==> src/rtl/fp_pkg.sv <==
// Shared floating-point definitions: field widths, bias, rounding modes, FSM states.
// Latency: n/a (declarations only).
// Backpressure: n/a.
package fp_pkg;

  localparam int EXP_W  = 8;    // IEEE754 single exponent field
  localparam int MAN_W  = 23;   // IEEE754 single fraction field
  localparam int EXPI_W = 10;   // signed working exponent, wide enough for a-b+bias
  localparam int BIAS   = 127;

  localparam logic [1:0] RM_RNE = 2'b00;  // nearest, ties to even
  localparam logic [1:0] RM_RTZ = 2'b01;  // toward zero
  localparam logic [1:0] RM_RUP = 2'b10;  // toward +inf
  localparam logic [1:0] RM_RDN = 2'b11;  // toward -inf

  typedef enum logic [1:0] {
    S_IDLE  = 2'd0,
    S_DIV   = 2'd1,
    S_ROUND = 2'd2,
    S_DONE  = 2'd3
  } state_t;

endpackage

==> src/rtl/fp_round.sv <==
// GRS rounding of a normalized significand: decide increment, add, renormalize on carry.
// Latency: purely combinational.
// Backpressure: none; caller registers the outputs.
module fp_round
  import fp_pkg::*;
(
  input  logic              sign,
  input  logic [1:0]        rounding_mode,
  input  logic [MAN_W-1:0]  mant_in,
  input  logic              g,
  input  logic              r,
  input  logic              s,
  input  logic [EXPI_W-1:0] exp_in,
  output logic [MAN_W-1:0]  mant_out,
  output logic [EXP_W-1:0]  exp_field
);

  logic             inc;
  logic [MAN_W+1:0] sum;  // {carry, hidden, fraction}

  // Increment decision from guard/round/sticky and the requested direction
  always_comb begin
    inc = 1'b0;
    if ({g, r, s} != 3'b000) begin
      case (rounding_mode)
        RM_RNE:  inc = g & (r | s | mant_in[0]);
        RM_RTZ:  inc = 1'b0;
        RM_RUP:  inc = ~sign;
        default: inc = sign;
      endcase
    end
  end

  // Add the increment to the full significand; a carry out renormalizes by one
  always_comb begin
    sum = {1'b0, 1'b1, mant_in} + {{(MAN_W + 1){1'b0}}, inc};
    if (sum[MAN_W+1]) begin
      mant_out  = sum[MAN_W:1];
      exp_field = EXP_W'(exp_in + EXPI_W'(1));
    end else begin
      mant_out  = sum[MAN_W-1:0];
      exp_field = EXP_W'(exp_in);
    end
  end

endmodule

==> src/rtl/fp_divider.sv <==
// IEEE754 single divider: restoring radix-2 iteration, one quotient bit per cycle, then GRS round.
// Latency: result valid ITER+2 edges after accept; divide-by-zero result valid 1 edge after accept.
// Backpressure: result held in DONE until out_ready; in_ready low from accept until the cycle after the output handshake.
module fp_divider
  import fp_pkg::*;
#(
  parameter int ITER = 27
) (
  input  logic        clk,
  input  logic        rst_n,
  input  logic        in_valid,
  output logic        in_ready,
  input  logic [31:0] dividend,
  input  logic [31:0] divisor,
  input  logic [1:0]  rounding_mode,
  output logic        out_valid,
  input  logic        out_ready,
  output logic [31:0] result,
  output logic        div_by_zero
);

  localparam int CW = $clog2(ITER);

  state_t            state;
  logic [31:0]       a_q;
  logic [31:0]       b_q;
  logic [1:0]        rm_q;
  logic              unpacked;   // first DIV cycle unpacks operands and screens a zero divisor
  logic [CW-1:0]     cnt;
  logic [ITER-1:0]   quot;
  logic [MAN_W+1:0]  rem;        // partial remainder, always < 2*divisor significand
  logic [MAN_W:0]    dsr;        // divisor significand with hidden bit

  logic [MAN_W+2:0]  diff;
  logic              ge;
  logic [MAN_W+1:0]  rem_nx;

  logic              res_sign;
  logic [EXPI_W-1:0] exp_raw;
  logic [EXPI_W-1:0] exp_norm;
  logic [MAN_W-1:0]  n_man;
  logic              n_g;
  logic              n_r;
  logic              n_s;
  logic [MAN_W-1:0]  rnd_man;
  logic [EXP_W-1:0]  rnd_exp;

  // Single trial subtraction: keep the difference when it does not borrow
  always_comb begin
    diff   = {1'b0, rem} - {2'b00, dsr};
    ge     = ~diff[MAN_W+2];
    rem_nx = ge ? diff[MAN_W+1:0] : rem;
  end

  // Sign, biased exponent and quotient normalization into mantissa plus G/R/S
  always_comb begin
    res_sign = a_q[31] ^ b_q[31];
    exp_raw  = {2'b00, a_q[30:23]} - {2'b00, b_q[30:23]} + EXPI_W'(BIAS);
    if (quot[ITER-1]) begin
      n_man    = quot[ITER-2 -: MAN_W];
      n_g      = quot[2];
      n_r      = quot[1];
      n_s      = quot[0] | (|rem);
      exp_norm = exp_raw;
    end else begin
      n_man    = quot[ITER-3 -: MAN_W];
      n_g      = quot[1];
      n_r      = quot[0];
      n_s      = |rem;
      exp_norm = exp_raw - EXPI_W'(1);
    end
  end

  fp_round u_round (
    .sign          (res_sign),
    .rounding_mode (rm_q),
    .mant_in       (n_man),
    .g             (n_g),
    .r             (n_r),
    .s             (n_s),
    .exp_in        (exp_norm),
    .mant_out      (rnd_man),
    .exp_field     (rnd_exp)
  );

  // Control FSM with registered handshake outputs and the iteration datapath
  always_ff @(posedge clk or negedge rst_n) begin
    if (!rst_n) begin
      state       <= S_IDLE;
      in_ready    <= 1'b1;
      out_valid   <= 1'b0;
      result      <= '0;
      div_by_zero <= 1'b0;
      a_q         <= '0;
      b_q         <= '0;
      rm_q        <= RM_RNE;
      unpacked    <= 1'b0;
      cnt         <= '0;
      quot        <= '0;
      rem         <= '0;
      dsr         <= '0;
    end else begin
      case (state)
        S_IDLE: begin
          if (in_valid) begin
            a_q      <= dividend;
            b_q      <= divisor;
            rm_q     <= rounding_mode;
            unpacked <= 1'b0;
            in_ready <= 1'b0;
            state    <= S_DIV;
          end
        end
        S_DIV: begin
          if (!unpacked) begin
            if (b_q[30:0] == '0) begin
              result      <= {res_sign, {EXP_W{1'b1}}, {MAN_W{1'b0}}};
              div_by_zero <= 1'b1;
              out_valid   <= 1'b1;
              state       <= S_DONE;
            end else begin
              unpacked <= 1'b1;
              rem      <= {2'b01, a_q[MAN_W-1:0]};
              dsr      <= {1'b1, b_q[MAN_W-1:0]};
              quot     <= '0;
              cnt      <= CW'(ITER - 1);
            end
          end else begin
            quot <= {quot[ITER-2:0], ge};
            rem  <= rem_nx << 1;
            cnt  <= cnt - CW'(1);
            if (cnt == '0) begin
              state <= S_ROUND;
            end
          end
        end
        S_ROUND: begin
          result      <= {res_sign, rnd_exp, rnd_man};
          div_by_zero <= 1'b0;
          out_valid   <= 1'b1;
          state       <= S_DONE;
        end
        default: begin
          if (out_ready) begin
            out_valid <= 1'b0;
            in_ready  <= 1'b1;
            state     <= S_IDLE;
          end
        end
      endcase
    end
  end

endmodule

==> config.mk <==
export PLATFORM = asap7
export DESIGN_NAME = fp_divider
export DESIGN_NICKNAME = d
export VERILOG_FILES = /design/src/rtl/fp_pkg.sv /design/src/rtl/fp_round.sv /design/src/rtl/fp_divider.sv
export SDC_FILE = /design/constraint.sdc
export NUM_CORES = 1
export LEC_CHECK = 0
export BUFFER_PORTS_ARGS = -buffer_cell BUFx2_ASAP7_75t_R
export CAP_MARGIN = 20
export CORE_MARGIN = 2.5
export CORE_UTILIZATION = 57
export CORNER = BC
export DETAILED_ROUTE_END_ITERATION = 16
export PLACE_DENSITY = 0.84
export SLEW_MARGIN = 10
export SYNTH_ARGS = -nofsm -noshare
export SYNTH_HDL_FRONTEND = slang
export SYNTH_HIERARCHICAL = 1
export SYNTH_MINIMUM_KEEP_SIZE = 0
export SYNTH_SLANG_ARGS = --single-unit
==> constraint.sdc <==
# times in ps, capacitances in fF
create_clock -name clk -period 1040 [get_ports clk]
set_input_delay 208 -clock clk [delete_from_list [all_inputs] [get_ports clk]]
set_output_delay 208 -clock clk [all_outputs]
set_load 0.5 [all_outputs]
After elaboration in Yosys (flattened, before gate mapping)
Index checks and enable logic that the tools add are counted.
{"block": "totals", "ff_bits": 185, "latch_bits": 0, "ramBits": 0, "mem_bits_ro": 0, "inputBits": 70, "output_inout_bits": 35, "elab_cells": 97, "mem_count": 0}
{"block": "classes", "add_sub_neg": 7, "n_mul": 0, "div_mod_pow": 0, "order_cmp": 0, "n_eq_ne": 10, "n_shift": 0, "mux": 36, "bitwise_logic": 11, "reduce_logical": 20}
{"operator": "32-bit 2-to-1 mux", "count": 2}
{"operator": "32-bit case mux with 2 select lines", "count": 1}
{"operator": "27-bit 2-to-1 mux", "count": 2}
{"operator": "25-bit 2-to-1 mux", "count": 2}
{"operator": "23-bit 2-to-1 mux", "count": 2}
{"operator": "31-bit zero test", "count": 1}
{"operator": "25-bit by 24-bit subtractor with 26-bit output", "count": 1}
{"operator": "24-bit by 1-bit adder with 25-bit output", "count": 1}
{"operator": "25-bit OR reduction", "count": 1}
{"operator": "24-bit 2-to-1 mux", "count": 1}
{"operator": "8-bit 2-to-1 mux", "count": 2}
{"operator": "1-bit 2-to-1 mux", "count": 11}
{"operator": "2-bit 2-to-1 mux", "count": 5}
{"operator": "5-bit 2-to-1 mux", "count": 2}
{"operator": "3-bit AND reduction", "count": 3}
{"operator": "8-bit by 1-bit adder with 8-bit output, second input constant", "count": 1}
{"operator": "8-bit adder, second input constant", "count": 1}
{"operator": "2-bit != test, second input constant", "count": 4}
{"operator": "4-bit AND reduction", "count": 2}
{"operator": "8-bit by 1-bit subtractor with 8-bit output, second input constant", "count": 1}
{"operator": "8-bit subtractor", "count": 1}
{"operator": "3-bit != test, second input constant", "count": 2}
{"operator": "1-bit inverter", "count": 6}
{"operator": "1-bit case mux with 2 select lines", "count": 3}
{"operator": "other kinds (15)", "count": 26}

Depth between registers and ports, before layout
Gate-level depths: netlist (run 1).
{"block": "logic_depth", "word_depth": 11, "depth_mapped": 16, "depth_no_buf": 16}

Modules after synthesis
The synthesis (run 1) kept the hierarchy.
{"module": "fp_divider", "n_inst": 1, "cells_each": 1121, "area_each_um2": 162.450}
{"module": "fp_round", "n_inst": 1, "cells_each": 81, "area_each_um2": 10.396}

Least setup slack after synthesis (run 1)
Ideal clock, no wire load.
{"block": "synth_timing", "path_kind": "register to register", "start": "register b_q[23]", "end": "register result[30]", "setup_ps": 15.2, "arrival_time_ps": 352.9, "t_required_ps": 1024.8, "setup_slack_ps": 671.9, "path_stages_with_launch": 17, "path_buffers": 0, "synth_period_minus_slack_ps": 368.1, "cell_sequence": "DFFASRHQNx1 INVx1 NAND2x1 FAx1 MAJx2 MAJx2 XNOR2x2 AND4x1 INVx1 FAx1 XNOR2x2 AND2x2 AND4x2 XOR2x1 NOR2x1 AO21x1 NAND2x1"}
{"block": "synth_via", "elab_chain_cells": 7, "elab_cells_between_ends": 10, "cone_classes": "add/sub (4); eq/ne (1); mux (3); reduce/logical (2)"}
{"item": "start: declaration", "line_no": "fp_divider.sv:26", "rtl": "logic [31:0] b_q;"}
{"item": "start signal: assignment", "line_no": "fp_divider.sv:107", "rtl": "b_q <= divisor;"}
{"item": "8-bit subtractor *", "line_no": "fp_divider.sv:58", "rtl": "exp_raw = {2'b00, a_q[30:23]} - {2'b00, b_q[30:23]} + EXPI_W'(BIAS);"}
{"item": "8-bit adder *", "line_no": "fp_divider.sv:58"}
{"item": "8-bit by 1-bit subtractor with 8-bit output", "line_no": "fp_divider.sv:70", "rtl": "exp_norm = exp_raw - EXPI_W'(1);"}
{"item": "8-bit 2-to-1 mux *", "line_no": "fp_divider.sv:59", "rtl": "if (quot[ITER-1]) begin"}
{"item": "net exp_norm[6]", "line_no": "fp_divider.sv:40", "rtl": "logic [EXPI_W-1:0] exp_norm;"}
{"item": "8-bit by 1-bit adder with 8-bit output *", "line_no": "fp_round.sv:39", "rtl": "exp_field = EXP_W'(exp_in + EXPI_W'(1));"}
{"item": "8-bit 2-to-1 mux *", "line_no": "fp_round.sv:37", "rtl": "if (sum[MAN_W+1]) begin"}
{"item": "net rnd_exp[7]", "line_no": "fp_divider.sv:46", "rtl": "logic [EXP_W-1:0] rnd_exp;"}
{"item": "32-bit case mux with 2 select lines *", "line_no": "fp_divider.sv:103", "rtl": "case (state)"}
{"item": "end signal: assignment", "line_no": "fp_divider.sv:117", "rtl": "result <= {res_sign, {EXP_W{1'b1}}, {MAN_W{1'b0}}};"}
{"item": "end signal: assignment", "line_no": "fp_divider.sv:138", "rtl": "result <= {res_sign, rnd_exp, rnd_man};"}
{"item": "end: declaration", "line_no": "fp_divider.sv:18", "rtl": "output logic [31:0] result,"}
Mark *: on every way through the listed nets, which the timed path passes. The rest lies on a longest branch.
A chain may end at the register's enable or synchronous reset.

Worst setup path in the final report (run 1)
{"block": "layout_timing", "start": "register quot[26]", "end": "register result[26]"}
{"block": "layout_via", "elab_cells_between_ends": 15, "cone_classes": "add/sub (2); mux (9); bitwise (3); reduce/logical (1)"}
{"item": "start: declaration", "line_no": "fp_divider.sv:30", "rtl": "logic [ITER-1:0] quot;"}
{"item": "start signal: assignment", "line_no": "fp_divider.sv:129", "rtl": "quot <= {quot[ITER-2:0], ge};"}
{"item": "1-bit 2-to-1 mux *", "line_no": "fp_divider.sv:59"}
{"item": "net n_g", "line_no": "fp_divider.sv:42", "rtl": "logic n_g;"}
{"item": "1-bit bitwise AND", "line_no": "fp_round.sv:26", "rtl": "RM_RNE: inc = g & (r | s | mant_in[0]);"}
{"item": "1-bit case mux with 3 select lines", "line_no": "fp_round.sv:25", "rtl": "case (rounding_mode)"}
{"item": "1-bit 2-to-1 mux *", "line_no": "fp_round.sv:24", "rtl": "if ({g, r, s} != 3'b000) begin"}
{"item": "24-bit by 1-bit adder with 25-bit output *", "line_no": "fp_round.sv:36", "rtl": "sum = {1'b0, 1'b1, mant_in} + {{(MAN_W + 1){1'b0}}, inc};"}
{"item": "8-bit 2-to-1 mux *", "line_no": "fp_round.sv:37"}
{"item": "net rnd_exp[3]", "line_no": "fp_divider.sv:46"}
{"item": "32-bit case mux with 2 select lines *", "line_no": "fp_divider.sv:103"}
Marks and branches as above.

==> results of run 1 <==
-- critical path, stage by stage (launching register included) --
cell	delay [ps]
DFFASRHQNx1	101
INVx1	124
NAND2x1	36
OA21x2	21
OA31x2	22
OA221x2	23
AND4x2	50
AND4x2	32
XOR2x2	25
NOR2x1	8
AO21x1	20
NAND2x1	8
-- through the flow --
step                total power [µW]  hold slack [ps]  cells
floorplan                       1760             38.6   1376
global placement                1850             40.6   1528
detailed placement              1870             41.2   1528
CTS                             2090             38.1   1559
global route                    2170             41.7   1561
finish                          2100             40.8   1561
-- registers in the layout, summed over array words and instances (netlist names) --
| name | cells |
|---|---|
| a_q | 32 |
| b_q | 32 |
| result | 32 |
| quot | 27 |
| rem | 25 |
| dsr | 24 |
| cnt | 5 |
| rm_q | 2 |
| state | 2 |
| div_by_zero | 1 |
| in_ready | 1 |
| out_valid | 1 |
| unpacked | 1 |
-- report_power, final --
part	leakage, µW	internal [µW]	switching [µW]
logic	0.0724	682	606
clock network	0.00451	112	107
registers	0.0208	422	171
total	0.0977	1220	885
-- metal layers --
layer  vias up  GRT usage [%]  routed length (µm)
M1        4363              -                   -
M2        6584           19.7                1280
M3         919           15.4                1640
M4          70           3.31                 486
M5           0           1.73                  74
M6           0              0                   0
M7           -              0                   0
-- cell type report --
cell class              instances  area, µm²  share of cell area, %
clock buffers                  20       3.89                   2.04
clock inverters                11       1.30                  0.680
inverters                     110       4.81                   2.52
multi-input cells             814       90.4                   47.4
flip-flops and latches        185       70.1                   36.7
well taps                     126       3.67                   1.92
tie cells                     185       8.09                   4.24
repair buffers                110       8.54                   4.48
-- worst min-delay path by stage --
stage | startpoint | endpoint | slack, ps | depth (start not counted)
final | a_q[0] | rem[0] | 41 | 1
after global routing | a_q[0] | rem[0] | 42 | 1
after CTS | a_q[0] | rem[0] | 38 | 1
after detailed placement | quot[1] | quot[2] | 41 | 1
after global placement | cnt[3] | cnt[3] | 41 | 1
after floorplan | quot[1] | quot[2] | 39 | 1
==> results.sh, run 1 <==
export IMPL_power_density_mw_per_mm2=11000
export IMPL_num_fill_cells=1449
export IMPL_core_um2=294
export IMPL_r2r_end="result[26]"
export IMPL_crit_arrival_ps=550
export IMPL_critical_path_endpoint_type="flop"
export IMPL_clk_latency_ps=67
export IMPL_pre_cts_ws_ps=548
export IMPL_post_route_min_period_ps=502
export IMPL_fin_skew_ps=6.69
export IMPL_rsz0062_at_grt="no"
export IMPL_initial_core_util_pct=58.5
export IMPL_hpwl_mm=2.59
export IMPL_place_area_um2=185
export IMPL_grt_pass1_vias=10300
export IMPL_path_class="flop to flop"
export IMPL_setup_slack_ps=538
export IMPL_cp_required_ps=1088
export IMPL_cp_startpoint="quot[26]"
export IMPL_max_freq_mhz=1990
export IMPL_startpoint_type="flop"
export IMPL_finalSetupViolCount=0
export IMPL_post_cts_setup_buffer_count=0
export IMPL_r2r_start="quot[26]"
export IMPL_final_area_um2=191
export IMPL_routabilityCongestion=0.548
export IMPL_die_area_um2=500
export IMPL_gr_total_overflow=0
export IMPL_regToRegSetupSlack_ps=538
export IMPL_relSlewSlack_pct=19.7
export IMPL_hp_class="flop to flop"
export IMPL_cts_sinks=185
export IMPL_syn_area_per_cell_um2=0.144
export IMPL_cts_hold_buf=0
export IMPL_fin_util_pct=64.9
export IMPL_wire_per_inst_um=2.23
export IMPL_status="finished clean"
export IMPL_h_tree_depth=4
export IMPL_final_setup_tns_ps=0
export IMPL_rows=63
export IMPL_io_buffers=104
export IMPL_nets=1497
export IMPL_die_y_um=22.4
export IMPL_critPathMaxFanout=30
export IMPL_grt_max_degree=108
export IMPL_num_vias=11900
export IMPL_synth_area_um2=172
export IMPL_rr_worst_depth=11
export IMPL_critPathCapture="result[26]"
export IMPL_cts_resized=0
export IMPL_dr_pass1_iters=5
export IMPL_min_period_over_period_pct=48.2
export IMPL_path_clk_slew_ps=15
export IMPL_layout_common_cells="DFFASRHQNx1 (185), TIEHIx1 (185), AO21x1 (123), INVx1 (110), BUFx2 (103)"
export IMPL_maxSlewViolCount=0
export IMPL_hold_violations=0
export IMPL_wl_mm=3.48
export IMPL_p_leak_uw=0.0977
export IMPL_tightest_slew_ps=257
export IMPL_cts_inserted_buffers=17
export IMPL_area_growth_pct=11.1
export IMPL_ys_warn_count=33
export IMPL_grt_use_total_pct=8.18
export IMPL_io_pins=105
export IMPL_root_buffer="BUFx4"
export IMPL_drive_gt1_share_pct=24.9
export IMPL_tritoncts="done"
export IMPL_fp_dieW_um=22.4
export IMPL_antenna_cells=0
export IMPL_drc=0
export IMPL_ir_drop_uv=4270
export IMPL_clk_path_buf_depth=2
export IMPL_syn_inst=1192
export IMPL_ant_nets=0
export IMPL_drt_iter0_drc=407
export IMPL_cap_violations=0
export IMPL_grt_pass1_wl_mm=5.46
export IMPL_routed_via_density=7.65
(Power assumes the default switching activity.)
==> run 2, diff against run 1 <==
ABC_AREA = 1   (was unset)
clock period = 510 ps   (was 1040 ps; I/O delays follow)
==> run 2 against run 1 <==
Effect of this change:
- clock skew grew 2.4 ps
- clock power grew 110%
- utilization is essentially flat
- die area grew 6.1%
- area after synthesis grew 7.8%
- critical path depth grew 6
- register-to-register slack lost 410 ps
- maximum frequency grew 32%
- sequential power grew 77%
- largest cell class unchanged
- highest routed layer is now M6
==> results.sh, run 2 <==
export IMPL_cp_startpoint="a_q[23]"
export IMPL_hold_slack_ps=38.1
export IMPL_die_y_um=23.0
export IMPL_ys_warn_count=33
export IMPL_cap_violations=0
export IMPL_placed_cells_incl_taps=1748
export IMPL_r2r_end="result[30]"
export IMPL_io_buffers=104
export IMPL_max_stage_delay_ps=56
export IMPL_path_class="flop to flop"
export IMPL_post_cts_setup_buffer_count=0
export IMPL_ir_drop_uv=6640
export IMPL_post_route_min_period_ps=380
export IMPL_io_pins=105
export IMPL_synth_area_um2=185
export IMPL_core_um2=320
export IMPL_num_vias=12500
export IMPL_cpMostUsedCell="NAND2x1"
export IMPL_final_setup_tns_ps=0
export IMPL_cts_sinks=185
export IMPL_rows=66
export IMPL_relSlewSlack_pct=18.5
export IMPL_routabilityCongestion=0.570
export IMPL_pre_cts_ws_ps=135
export IMPL_clk_latency_ps=69
export IMPL_die_area_um2=530
export IMPL_startpoint_type="flop"
export IMPL_wire_per_inst_um=2.07
export IMPL_final_common_cell="INVx1"
export IMPL_slowest_stage="DFFASRHQNx1"
export IMPL_critical_path_endpoint_type="flop"
export IMPL_h_tree_depth=4
export IMPL_max_freq_mhz=2630
export IMPL_antenna_cells=0
export IMPL_status="finished clean"
export IMPL_syn_area_per_cell_um2=0.135
export IMPL_critPathCapture="result[30]"
export IMPL_grt_pass1_wl_mm=5.88
export IMPL_root_buffer="BUFx4"
export IMPL_grt_pass1_vias=11700
export IMPL_routed_via_density=7.05
export IMPL_cts_inserted_buffers=17
export IMPL_crit_arrival_ps=431
export IMPL_path_clk_slew_ps=14
export IMPL_cts_hold_buf=0
export IMPL_finalSetupViolCount=0
export IMPL_initial_core_util_pct=57.8
export IMPL_tightest_slew_ps=261
export IMPL_tritoncts="done"
export IMPL_syn_inst=1372
export IMPL_wl_mm=3.68
export IMPL_gr_total_overflow=0
export IMPL_area_growth_pct=12.3
export IMPL_nets=1709
export IMPL_p_leak_uw=0.106
export IMPL_hp_class="flop to flop"
export IMPL_ant_nets=0
export IMPL_drc=0
export IMPL_cts_resized=0
export IMPL_min_period_over_period_pct=74.6
export IMPL_clk_path_buf_depth=2
export IMPL_place_area_um2=201
export IMPL_dr_pass1_iters=4
export IMPL_grt_use_total_pct=8.40
export IMPL_setup_slack_ps=130
export IMPL_fp_dieW_um=23.0
export IMPL_regToRegSetupSlack_ps=130
export IMPL_finalNonFillerCells=1780
export IMPL_rsz0062_at_grt="no"
export IMPL_hold_violations=0
export IMPL_r2r_start="a_q[23]"
export IMPL_critPathMaxFanout=4
export IMPL_rr_worst_depth=17
export IMPL_grt_max_degree=108
export IMPL_fin_skew_ps=9.07
export IMPL_final_area_um2=208
export IMPL_hpwl_mm=2.88
export IMPL_power_density_mw_per_mm2=21500
export IMPL_maxSlewViolCount=0
export IMPL_cp_required_ps=560
export IMPL_drt_iter0_drc=229
export IMPL_drive_gt1_share_pct=24.7
export IMPL_layout_common_cells="INVx1 (186), DFFASRHQNx1 (185), TIEHIx1 (185), NAND2x1 (154), NOR2x1 (127)"
export IMPL_path_cells="NAND2x1 > FAx1 > INVx1 > NAND2x1 > AOI21x1 > XNOR2x2 > NOR2x2 > INVx2 > FAx1 > XNOR2x2 > INVx1 > NOR2x1 > XOR2x2 > NAND2x1 > NAND2x1 > OR2x2 > AO21x1"
export IMPL_top_regs="a_q: 32 flops, b_q: 32 flops, result: 32 flops"
==> run 2: worst max-delay path: cells and delay by family, from the launching register on <==
family | cells | cell delay, ps
adders and majority gates | 2 | 47
xor gates and xnor gates | 3 | 88
AOI/OAI and AO/OA | 2 | 27
buffers and inverters | 3 | 46
DFF | 1 | 56
and+or+nand+nor | 7 | 101
==> run 2: report_power, final <==
part,internal (µW),switching (µW),leakage [µW]
Sequential,792,253,0.0212
Combinational,1270,1690,0.0799
Clock,225,238,0.00470
Total,2290,2180,0.106
==> run 2: worst min path at each step <==
| stage | from | to | slack, ps | depth (start not counted) |
|---|---|---|---|---|
| floorplan | result[25] | result[25] | 37 | 1 |
| global placement | result[26] | result[26] | 38 | 1 |
| detailed placement | result[25] | result[25] | 38 | 1 |
| CTS | result[25] | result[25] | 38 | 1 |
| global route | result[25] | result[25] | 39 | 1 |
| finish | result[25] | result[25] | 38 | 1 |
==> run 2: cell type report <==
type                       count  area [µm²]
clock buffer                  19        3.67
clock inverter                13        2.97
fill                        1609         112
inverter                     196        8.73
multi-input combinational    935         102
sequential                   185        70.1
tap                          132        3.85
tie                          185        8.09
timing repair buffer         115        8.69
==> run 2: per-stage QoR <==
step / utilization [%] / power (µW)
final: 65.0 / 4470
after detailed placement: 62.9 / 4010
after global routing: 65.0 / 4630
after CTS: 65.0 / 4470
after floorplan: - / 3760
after global placement: 62.9 / 3960
==> run 2: metal layers <==
layer / track usage, % / vias up / wire length (µm)
M1: - / 4807 / -
M2: 19.3 / 6938 / 1340
M3: 17.1 / 733 / 1840
M4: 2.87 / 61 / 433
M5: 1.58 / 2 / 69
M6: 0 / 0 / 2
M7: 0 / - / 0
==> run 3, diff against run 2 <==
CORE_UTILIZATION = 56   (was 57)
PLACE_DENSITY = 0.86   (was 0.84)
clock period = 340 ps   (was 510 ps; I/O delays follow)
==> run 3 against run 2 <==
Effect of this change:
- the flow now finishes with violations (negative setup slack)
- first-iteration DRC count up 27%
- clock skew fell by 3.7 ps
- sequential share of layout area shrank 0.44 points
- via count up 2.6%
- combinational power rose by 57%
- hold slack worse by 24 ps
- design area up 1.3%
- critical path depth is the same
- routed wire length is 0.95% higher
- die area increased by 1.4%
==> results.sh, run 3 (synthesized netlist as in run 2, its figures left out) <==
export IMPL_final_area_um2=211
export IMPL_cts_inserted_buffers=17
export IMPL_multi_input_area_um2=102
export IMPL_drt_iter0_drc=291
export IMPL_io_pins=105
export IMPL_cp_startpoint="b_q[23]"
export IMPL_startpoint_type="flop"
export IMPL_grt_pass1_wl_mm=5.92
export IMPL_grt_use_total_pct=8.41
export IMPL_layout_common_cells="INVx1 (185), DFFASRHQNx1 (185), TIEHIx1 (185), NAND2x1 (153), NOR2x1 (127)"
export IMPL_h_tree_depth=4
export IMPL_hpwl_mm=2.95
export IMPL_critPathMaxFanout=3
export IMPL_ant_nets=0
export IMPL_top_regs="a_q: 32 flops, b_q: 32 flops, result: 32 flops"
export IMPL_min_period_over_period_pct=100
export IMPL_pre_cts_ws_ps=-2.51
export IMPL_finalNonFillerCells=1818
export IMPL_dr_pass1_iters=4
export IMPL_r2r_start="b_q[23]"
export IMPL_place_area_um2=205
export IMPL_critical_path_endpoint_type="flop"
export IMPL_path_class="flop to flop"
export IMPL_root_buffer="BUFx4"
export IMPL_cap_violations=0
export IMPL_failed_checks="negative setup slack"
export IMPL_max_stage_delay_ps=46
export IMPL_die_area_um2=538
export IMPL_grt_pass1_vias=11700
export IMPL_num_fill_cells=1551
export IMPL_fin_skew_ps=5.40
export IMPL_tritoncts="done"
export IMPL_drc=0
export IMPL_post_route_min_period_ps=341
export IMPL_area_growth_pct=13.8
export IMPL_path_cells="INVx2 > NAND2x2 > FAx1 > INVx1 > XOR2x1 > NOR2x1 > OAI21x1 > FAx1 > XOR2x2 > AND3x1 > NAND2x1 > NOR2x1 > XOR2x2 > NAND2x1 > NAND2x1 > OR2x2 > AO21x1"
export IMPL_cp_required_ps=389
export IMPL_clk_path_buf_depth=2
export IMPL_drive_gt1_share_pct=26.5
export IMPL_power_density_mw_per_mm2=32600
export IMPL_path_clk_slew_ps=14
export IMPL_p_leak_uw=0.110
export IMPL_tightest_slew_ps=140
export IMPL_core_um2=323
export IMPL_relSlewSlack_pct=56.4
export IMPL_ir_drop_uv=10100
export IMPL_nets=1747
export IMPL_slowest_stage="DFFASRHQNx1"
export IMPL_gr_total_overflow=0
export IMPL_grt_max_degree=57
export IMPL_clk_latency_ps=66
export IMPL_antenna_cells=0
export IMPL_hold_violations=0
export IMPL_regArea_um2=70.1
export IMPL_wl_mm=3.72
export IMPL_wire_per_inst_um=2.04
export IMPL_cts_sinks=185
export IMPL_crit_arrival_ps=390
export IMPL_rr_worst_depth=17
export IMPL_finalSetupViolCount=1
export IMPL_placed_cells_incl_taps=1779
export IMPL_hp_class="primary input to async pin"
export IMPL_routed_via_density=7.08
export IMPL_die_y_um=23.2
export IMPL_status="finished, violations left"
export IMPL_cpMostUsedCell="NAND2x1"
export IMPL_maxSlewViolCount=0
export IMPL_max_freq_mhz=2930
export IMPL_initial_core_util_pct=57.3
export IMPL_io_buffers=104
export IMPL_cts_resized=0
export IMPL_fp_dieW_um=23.2
export IMPL_routabilityCongestion=0.583
export IMPL_setup_slack_ps=-1.02
export IMPL_rsz0062_at_grt="yes"
export IMPL_rows=66
export IMPL_num_vias=12900
-- run 3: layout make-up --
class | instances | area share, %
tie cells | 185 | 3.84
flip-flops and latches | 185 | 33.3
clock buffers | 23 | 2.10
clock inverters | 9 | 0.636
multi-input cells | 935 | 48.4
repair buffers | 153 | 5.81
inverters | 196 | 4.15
well taps | 132 | 1.82
-- run 3: metal layers --
layer / vias to the layer above / global-route usage [%] / wire (µm)
M5: 2 / 2.01 / 100
M3: 810 / 17.0 / 1870
M6: 0 / 0 / 0
M7: - / 0 / 0
M1: 4883 / - / -
M4: 72 / 3.09 / 474
M2: 7098 / 18.8 / 1270
-- run 3: final timing paths --
| kind | end | slack, ps |
|---|---|---|
| max | result[30] | -1 |
| max in group asynchronous | rem[19] | 228 |
| min in group clk | b_q[17] | 16 |
| min reg2reg | result[25] | 39 |
| min | result[5] | 14 |
| max reg2reg | result[30] | -1 |
-- run 3: critical path, delay by kind of cell (launching register included) --
kind / cells / cell delay (ps)
AOI/OAI and AO/OA: 2 / 30
xor gates and xnor gates: 3 / 80
adders and majority gates: 2 / 43
buffers and inverters: 2 / 30
DFF: 1 / 46
and+or+nand+nor: 8 / 95
-- run 3: power by group --
group	internal [µW]	leakage (µW)	switching, µW
clock	381	0.00490	329
combinational	2030	0.0837	2620
sequential	1190	0.0212	325
-- run 3: repair_timing --
item,CTS,global route
endpoints found under the setup margin,2,2
hold buffers,0,0
gates cloned,0,0
pin swaps,9,8
setup buffers,5,2
-- run 3: stage by stage --
stage | utilization (%) | hold slack [ps] | power, µW | setup TNS [ps]
final | 65.2 | 14.2 | 6870 | -1.02
after global placement | 63.3 | 38.2 | 6060 | 0
after floorplan | - | 36.8 | 5640 | -7.67
after detailed placement | 63.3 | 38.5 | 6130 | -2.51
after global routing | 65.2 | 12.0 | 7120 | -21.9
after CTS | 65.2 | 13.6 | 6860 | 0
